[src/rtl/jtdsp16_do_ctl.sv]
// jtdsp16_do_ctl: do/redo loop sequencer driving XAAU loop-control strobes
module jtdsp16_do_ctl (
  input  logic        clk,
  input  logic        rst,
  input  logic        ph1,
  input  logic        do_en,
  input  logic        redo,
  input  logic [10:0] do_data,
  input  logic        do_stall,
  output logic        do_start,
  output logic        do_save,
  output logic        do_redo,
  output logic        do_out,
  output logic        do_short,
  output logic [3:0]  do_pc,
  output logic        do_busy,
  output logic [6:0]  debug_k
);
  logic       active;
  logic [3:0] n_reg;
  logic [6:0] k_cnt;
  logic [3:0] n;
  logic [6:0] k;
  logic       acc;
  logic       last;
  assign n        = do_data[10:7];
  assign k        = do_data[6:0];
  assign acc      = do_en & ~active & (k != 7'd0) & (redo ? n_reg != 4'd0 : n != 4'd0);
  assign last     = do_pc == n_reg - 4'd1;
  assign do_start = acc;
  assign do_save  = acc & ~redo;
  assign do_redo  = acc & redo;
  assign do_out   = active & ~do_stall & last & (k_cnt == 7'd1);
  assign do_short = n_reg == 4'd1;
  assign do_busy  = active;
  assign debug_k  = k_cnt;
  always_ff @(posedge clk) begin
    if (rst) begin
      active <= 1'b0;
      n_reg  <= 4'd0;
      k_cnt  <= 7'd0;
      do_pc  <= 4'd0;
    end else if (ph1) begin
      if (acc) begin
        active <= 1'b1;
        do_pc  <= 4'd0;
        k_cnt  <= k;
        n_reg  <= redo ? n_reg : n;
      end else if (active && !do_stall) begin
        do_pc  <= last ? 4'd0 : do_pc + 4'd1;
        k_cnt  <= last ? k_cnt - 7'd1 : k_cnt;
        active <= !(last && k_cnt == 7'd1);
      end
    end
  end
endmodule

[config.mk]
export PLATFORM = asap7
export DESIGN_NAME = jtdsp16_do_ctl
export DESIGN_NICKNAME = d
export VERILOG_FILES = /design/src/rtl/jtdsp16_do_ctl.sv
export SDC_FILE = /design/constraint.sdc
export NUM_CORES = 1
export LEC_CHECK = 0
export BUFFER_PORTS_ARGS = -buffer_cell BUFx2_ASAP7_75t_R
export CORE_MARGIN = 3
export CORE_UTILIZATION = 28
export CORNER = BC
export DETAILED_ROUTE_END_ITERATION = 10
export PLACE_DENSITY = 0.59
export SLEW_MARGIN = 30
export SYNTH_ARGS = -nofsm -noshare
export SYNTH_HDL_FRONTEND = slang
export SYNTH_SLANG_ARGS = --single-unit
[constraint.sdc]
# times in ps, capacitances in fF
create_clock -name clk -period 230 [get_ports clk]
set_input_delay 69 -clock clk [delete_from_list [all_inputs] [get_ports clk]]
set_output_delay 69 -clock clk [all_outputs]
set_load 2 [all_outputs]
Yosys cells after proc, flatten, opt, wreduce, memory -nomap -nowiden

Index checks and enable logic that the tools add are counted.

Shift-type cells: 0
$mul: 0
Order comparisons: 0
Reductions and logical operators: 12
Eq/ne operators: 3
Mux-type cells: 9
Add/subtract/negate cells: 3
Bitwise gates (word level): 11
Divide/modulo/power cells: 0

Operators by type and width:

| kind                                                                  | number |
|---|---|
| 7-bit 2-to-1 mux                                                      | 3 |
| 4-bit 2-to-1 mux                                                      | 3 |
| 1-bit bitwise AND                                                     | 8 |
| 4-bit nonzero test                                                    | 2 |
| 7-bit by 1-bit equality test with 1-bit output, second input constant | 1 |
| 7-bit nonzero test                                                    | 1 |
| 7-bit by 1-bit subtractor with 7-bit output, second input constant    | 1 |
| 3-bit AND reduction                                                   | 2 |
| 4-bit by 1-bit adder with 4-bit output, second input constant         | 1 |
| 4-bit by 1-bit equality test with 1-bit output, second input constant | 1 |
| 4-bit equality test                                                   | 1 |
| 2-bit nonzero test                                                    | 2 |
| 4-bit by 1-bit subtractor with 4-bit output, second input constant    | 1 |
| 1-bit 2-to-1 mux                                                      | 3 |
| 1-bit inverter                                                        | 3 |
| 1-bit logical AND                                                     | 2 |
| 1-bit logical NOT                                                     | 2 |
| 2-bit AND reduction                                                   | 1 |

Flip-flop bits (word level): 16
Logic and storage cells: 42
Memories: 0
Bits in read-only memories: 0
Bits of input ports: 17
Latch bits: 0
Bits in writable memories: 0
Output and inout bits: 17

Longest topological paths before layout

Gate-level depths: netlist (run 1).

Depth in word-level cells: 6
Gate-level depth with buffers: 8
Gate-level depth less buffers: 7

Least setup slack after synthesis (run 1)

No wires, ideal clock.

Kind: input to register
Start: in do_data[0]
End: reg do_pc[1]
Setup slack: -6.5 ps
Setup time: 15.2 ps
Buffers on the path: 1
Stages: 8
Data arrival time: 221.3 ps
Path through: OR4x1 OA211x2 OAI21x1 INVx2 AO32x2 BUFx6f NOR2x1 AND3x2

Longest elaborated chain between the ends: 5
Elaborated cells between the ends (all ways): 6

Ends and longest elaborated chain:

| element                              | line | RTL |
|---|---|---|
| from (decl)                          | 8    | `input logic [10:0] do_data,` |
| 7-bit nonzero test *                 | 28   | `assign acc = do_en & ~active & (k != 7'd0) & (redo ? n_reg != 4'd0 : n != 4'd0);` |
| 1-bit bitwise AND * (2 in a row)     | 28   |  |
| 2-bit nonzero test (no source line)  | -    |  |
| 2-bit AND reduction (no source line) | -    |  |
| to (signal assigned)                 | 50   | `do_pc <= last ? 4'd0 : do_pc + 4'd1;` |
| to (decl)                            | 15   | `output logic [3:0] do_pc,` |

Mark *: on every way between the ends. The rest lies on a longest branch, timed or not.
A chain may end at the register's enable or synchronous reset.

Worst setup path after layout (run 1)

Start: reg do_pc[2]
End: out do_out

Longest elaborated chain between the ends: 3

Ends and longest elaborated chain:

| element                        | line | RTL |
|---|---|---|
| 4-bit equality test            | 29   | `assign last = do_pc == n_reg - 4'd1;` |
| 1-bit bitwise AND (2 in a row) | 33   | `assign do_out = active & ~do_stall & last & (k_cnt == 7'd1);` |
| to (decl)                      | 13   | `output logic do_out,` |

Every way passes these cells.

==> impl_metrics.json, run 1 <==
{
  "critPathMaxFanout": 3,
  "cts_tree": "done",
  "setup-tns-final_ps": -88.09,
  "dieWidth_um": 13.51,
  "num_rows": 26,
  "finalMaxSlewViolations": 0,
  "drt_iter0_markers": 17,
  "io_pins": 34,
  "netlist_instances": 134,
  "postRouteWirelength_um": 456,
  "synth_seq_cells": 16,
  "firstDrtPassIters": 3,
  "area_growth_pct": 44.83,
  "cts_buffers": 3,
  "clock_path_buffers": 2,
  "arrival_ps": 199,
  "syn_area_per_cell_um2": 0.1179,
  "die-height_um": 13.51,
  "violations": "negative setup slack",
  "overflow": 0,
  "grt_pass1_vias": 1362,
  "cp_cell_sequence": "XNOR2x1 > AND5x1 > OR3x2 > AND3x1 > AND2x2 > BUFx6f",
  "irDropWorstVdd_uv": 3136,
  "root_buffer": "BUFx2",
  "skew_ps": 2.189,
  "period_minus_slack_ps": 267.7,
  "core_um2": 52.31,
  "crit_path_max_incr_delay_ps": 50,
  "viasPerCell": 5.795,
  "place_congestion": 0.4854,
  "layout_commonest_cell": "BUFx2",
  "status": "finished with violations",
  "hold_buffers": 0,
  "clock-sinks": 16,
  "seq_area_frac_synth": 0.2952,
  "grt_max_degree": 14,
  "fin_crit_sh": 1.164,
  "finalNetCount": 211,
  "fmax_ghz": 3.735,
  "worst_hold_path_type": "reg -> reg",
  "num_vias": 1414,
  "io_buffers": 33,
  "power.density_nw_per_um2": 12500,
  "ant_nets": 0,
  "fp.dieArea_um2": 182.6,
  "drive_gt1_frac": 0.5260,
  "clk_pin_slew_ps": 21,
  "worstSetupEndpointType": "output port",
  "start_util": 0.3021,
  "relSlewSlack": 0.7926,
  "grt_usage": 0.03056,
  "largest_register_ffs": 7,
  "syn-cell-area_um2": 15.81,
  "worstSetupPathType": "reg -> out",
  "cap_violations": 0,
  "htree_levels": 1,
  "grt_pass1_wl_um": 696,
  "finalHoldViolations": 0,
  "num_antenna_cells": 0,
  "routedWlPerCell_um": 1.869,
  "finalSetupViolations": 4,
  "netlist-cell-type-count": 28,
  "dp_hpwl_um": 382,
  "wl_m2_um": 163,
  "total_power_uw": 286.1,
  "route.m4.wl_um": 30,
  "critPathLaunchType": "flop",
  "synth_fp_nets": 151,
  "max_slew.worst_pin.slew_ps": 66.35,
  "power_leakage_uw": 0.01619,
  "fin_ws_ps": -37.72,
  "post-place-ws_ps": -26.66,
  "rsz0062_at_grt": "yes",
  "layout_common_cells": "29 x BUFx2, 24 x BUFx3, 18 x INVx1",
  "required_ps": 161,
  "cpMaxStageDelayCell": "DFFHQNx2",
  "remaining_drc_errors": 0,
  "synth_warnings": 1,
  "dr_wl_m3_um": 216,
  "clk_latency_ps": 32,
  "n_fill_cell": 289
}
[Yosys cell counts (all sizes together)]
cell type	count	share of area
INV	20	0.057
DFFHQN	16	0.30
AND2	11	0.061
AO21	11	0.061
NOR2	9	0.050
AND4	8	0.052
OA211	8	0.059
AND3	6	0.034
NAND2	6	0.033
AO32	5	0.038
BUF	5	0.028
XNOR2	5	0.052
OA21	4	0.026
OAI21	4	0.030
OR3	4	0.023
AND5	3	0.022
AOI211	3	0.033
OR4	2	0.013
XOR2	2	0.021
AOI21	1	0.0074
OR2	1	0.0055
[cells by family after synthesis]
family / Yosys count / synth area share
xor+xnor: 7 / 0.07288
buf+inv: 25 / 0.08487
simple gates: 50 / 0.2934
compound gates: 36 / 0.2537
flops: 16 / 0.2952
[path summary, 6_finish.rpt]
| kind | start | to | slack (ps) | cells after the start |
|---|---|---|---|---|
| setup / recovery | do_pc[2] | do_out | -38 | 6 |
| hold / removal | do_busy | do_busy | 50 | 1 |
| setup reg to reg | n_reg[2] | do_pc[1] | 7 | 9 |
| hold reg to reg | do_busy | do_busy | 50 | 1 |
[where the power goes]
part           internal, uW  leakage, uW  switching (uW)
sequential              113      0.00276            5.84
clock                  17.9     0.000130            33.5
combinational          66.1       0.0133            50.1
total                   197       0.0162            89.5
[layer usage]
layer | GRT usage | vias to the layer above | share of wire
M1 | - | 585 | -
M2 | 0.06152 | 730 | 0.36
M3 | 0.06016 | 66 | 0.47
M4 | 0.007210 | 33 | 0.066
M5 | 0.01975 | 0 | 0.099
M6 | 0 | 0 | 0
M7 | 0 | - | 0
[stage by stage]
stage	util	cell area (um2)	hold slack (ps)	instances
after floorplan	-	15.86	44.56	134
after global placement	0.4100	21.45	49.12	236
after detailed placement	0.4100	21.45	50.31	236
after CTS	0.4225	22.10	50.69	239
after global routing	0.4376	22.89	52.67	244
final	0.4376	22.89	50.02	244
[area by class of cell]
cell class / instances / area, um2 / share of cell area
Timing Repair Buffer: 60 / 5.570 / 0.2433
Clock buffer: 3 / 0.2187 / 0.009554
Inverter: 20 / 0.9040 / 0.03949
Multi-Input combinational cell: 93 / 9.973 / 0.4357
Sequential cell: 16 / 4.709 / 0.2057
Tap cell: 52 / 1.516 / 0.06624
[repair_timing]
action | in CTS | in global routing
setup endpoints to repair | 4 | 7
hold endpoints to repair | 0 | 0
gates resized for setup | 16 | 8
setup buffers | 0 | 5
pin swaps | 6 | 7
[critical path, delay by kind of cell, from the launching register on]
kind                      cells  cell delay, ps
and+or+nand+nor               4              83
xor gates and xnor gates      1              21
DFF                           1              50
buffers and inverters         1              12
Note: power is estimated with default switching activity, not from simulation.
==> run 2, diff against run 1 <==
--- a/config.mk
+++ b/config.mk
@@ -10,7 +10,7 @@
 export CORE_UTILIZATION = 28
 export CORNER = BC
 export DETAILED_ROUTE_END_ITERATION = 10
-export PLACE_DENSITY = 0.59
+export PLACE_DENSITY = 0.57
 export SLEW_MARGIN = 30
 export SYNTH_ARGS = -nofsm -noshare
 export SYNTH_HDL_FRONTEND = slang
==> constraint.sdc (replaced) <==
# times in ps, capacitances in fF
create_clock -name clk -period 300 [get_ports clk]
set_input_delay 90 -clock clk [delete_from_list [all_inputs] [get_ports clk]]
set_output_delay 90 -clock clk [all_outputs]
set_load 2 [all_outputs]
==> impl_metrics.json, run 2 (synthesis results as in run 1) <==
{
  "r2r-start": "n_reg[2]",
  "cp_cell_sequence": "XNOR2x1 > AND5x1 > OR3x2 > AND3x1 > AND2x2 > BUFx3",
  "overflow": 0,
  "period_minus_slack_ps": 292.9,
  "ant_nets": 0,
  "worst_hold_path_type": "reg -> reg",
  "firstDrtPassIters": 4,
  "root_buffer": "BUFx2",
  "p_seq_frac": 0.437,
  "critPathLaunch": "n_reg[2]",
  "swShare": 0.3189,
  "skew_ps": 2.151,
  "arrival_ps": 203,
  "die-height_um": 13.51,
  "dieWidth_um": 13.51,
  "max_slew.worst_pin.slew_ps": 62.80,
  "viasPerCell": 6.067,
  "drt_iter0_markers": 17,
  "hp-start": "debug_k[5]",
  "wl_m2_um": 155,
  "area_growth_pct": 27.30,
  "n_fill_cell": 297,
  "largest_register_ffs": 7,
  "fmax_ghz": 3.415,
  "hold_buffers": 0,
  "pwr-share-clk": 0.234,
  "dp_cells": 216,
  "io_buffers": 33,
  "layout_commonest_cell": "BUFx2",
  "route.m4.wl_um": 81,
  "num_rows": 26,
  "remaining_drc_errors": 0,
  "grt_max_degree": 16,
  "start_util": 0.3021,
  "cell_internal_pwr_uw": 145.1,
  "power.density_nw_per_um2": 10590,
  "reg2regPathDepth": 8,
  "num_antenna_cells": 0,
  "fp.dieArea_um2": 182.6,
  "dpl-instance-area_um2": 19.46,
  "final_cell_count_no_fill": 223,
  "power_frac_comb": 0.329,
  "worstSetupEndpointType": "output port",
  "hold_slack_ps": 50.10,
  "dp_hpwl_um": 356.8,
  "cap_violations": 0,
  "relSlewSlack": 0.8037,
  "irDropWorstVdd_uv": 2751,
  "htree_levels": 1,
  "cts_buffers": 3,
  "clock_path_buffers": 2,
  "grt_pass1_vias": 1265,
  "finalSetupViolations": 0,
  "cpMaxStageDelayCell": "DFFHQNx2",
  "clock-sinks": 16,
  "crit_path_max_incr_delay_ps": 52,
  "clk_latency_ps": 33,
  "drive_gt1_frac": 0.4620,
  "setup-tns-final_ps": 0,
  "postRouteWirelength_um": 436,
  "total_power_uw": 213.1,
  "status": "completed",
  "crit_buf_inv": 1,
  "worstSetupPathDepth": 6,
  "grt_pass1_wl_um": 649,
  "fin_crit_sh": 0.9762,
  "place_congestion": 0.5093,
  "layout_common_cells": "35 x BUFx2, 18 x INVx1, 13 x DFFHQNx1",
  "grt_usage": 0.02805,
  "worstSetupPathType": "reg -> out",
  "num_vias": 1353,
  "critPathMaxFanout": 3,
  "finalInstanceArea_um2": 20.12,
  "required_ps": 210,
  "cts_tree": "done",
  "critPathLaunchType": "flop",
  "finalMaxSlewViolations": 0,
  "core_um2": 52.31,
  "finalNetCount": 189,
  "power_switching_uw": 67.95,
  "cpLargestDelayFamily": "simple AND/OR/NAND/NOR gates",
  "io_pins": 34,
  "finalHoldViolations": 0,
  "power_leakage_uw": 0.01283,
  "clk_pin_slew_ps": 23,
  "hold_depth": 1,
  "dr_wl_m3_um": 177,
  "rsz0062_at_grt": "no",
  "routedWlPerCell_um": 1.955
}
## run 2: changes by cell type in the layout (fill, tap and decap cells not counted), moves of 2 or more
cell and delta:
BUFx3 -18, BUFx6f -9, BUFx2 +6, AND2x2 +2, AND2x4 -2
## run 2: through the flow
stage          setup slack (ps)    util
2_1_floorplan             23.77       -
3_3_place_gp              16.22  0.3721
3_5_place_dp              15.21  0.3721
4_1_cts                   1.701  0.3807
5_1_grt                 0.05217  0.3846
6_report                  7.138  0.3846
## run 2: metal layers
layer | vias to the layer above | part of all wire | GRT usage
M4 | 18 | 0.19 | 0.02906
M5 | 0 | 0.048 | 0.008209
M2 | 703 | 0.36 | 0.05399
M3 | 89 | 0.41 | 0.04773
M6 | 0 | 0 | 0
M1 | 543 | - | -
M7 | - | 0 | 0
## run 2: cell type report
cell class	count	area, um2	area share
sequential	16	4.709	0.2341
timing repair buffer	38	2.858	0.1420
tap	52	1.516	0.07536
inverter	20	0.9040	0.04493
multi-input combinational	93	9.798	0.4870
clock buffer	4	0.3353	0.01667
## run 2: path summary, 6_finish.rpt
check                                   to  slack, ps
worst min-delay path            debug_k[5]         50
worst max register to register  debug_k[5]         62
worst max-delay path                do_out          7
worst min register to register  debug_k[5]         50
## run 2: power by group through the flow
stage	sequential [uW]	combinational, uW	clock (uW)
3_5_place_dp	96.4	69.1	0
6_report	93.1	70.0	49.9
3_3_place_gp	96.3	68.7	0
2_1_floorplan	95.3	54.1	0
4_1_cts	93.0	70.0	51.0
5_1_grt	93.5	73.4	52.7
## run 2: what timing repair did
item | 4_1_cts | 5_1_grt
endpoints found under the setup margin | 1 | 1
pin swaps | 0 | 2
resized for setup | 2 | 2
setup buffers | 1 | 2
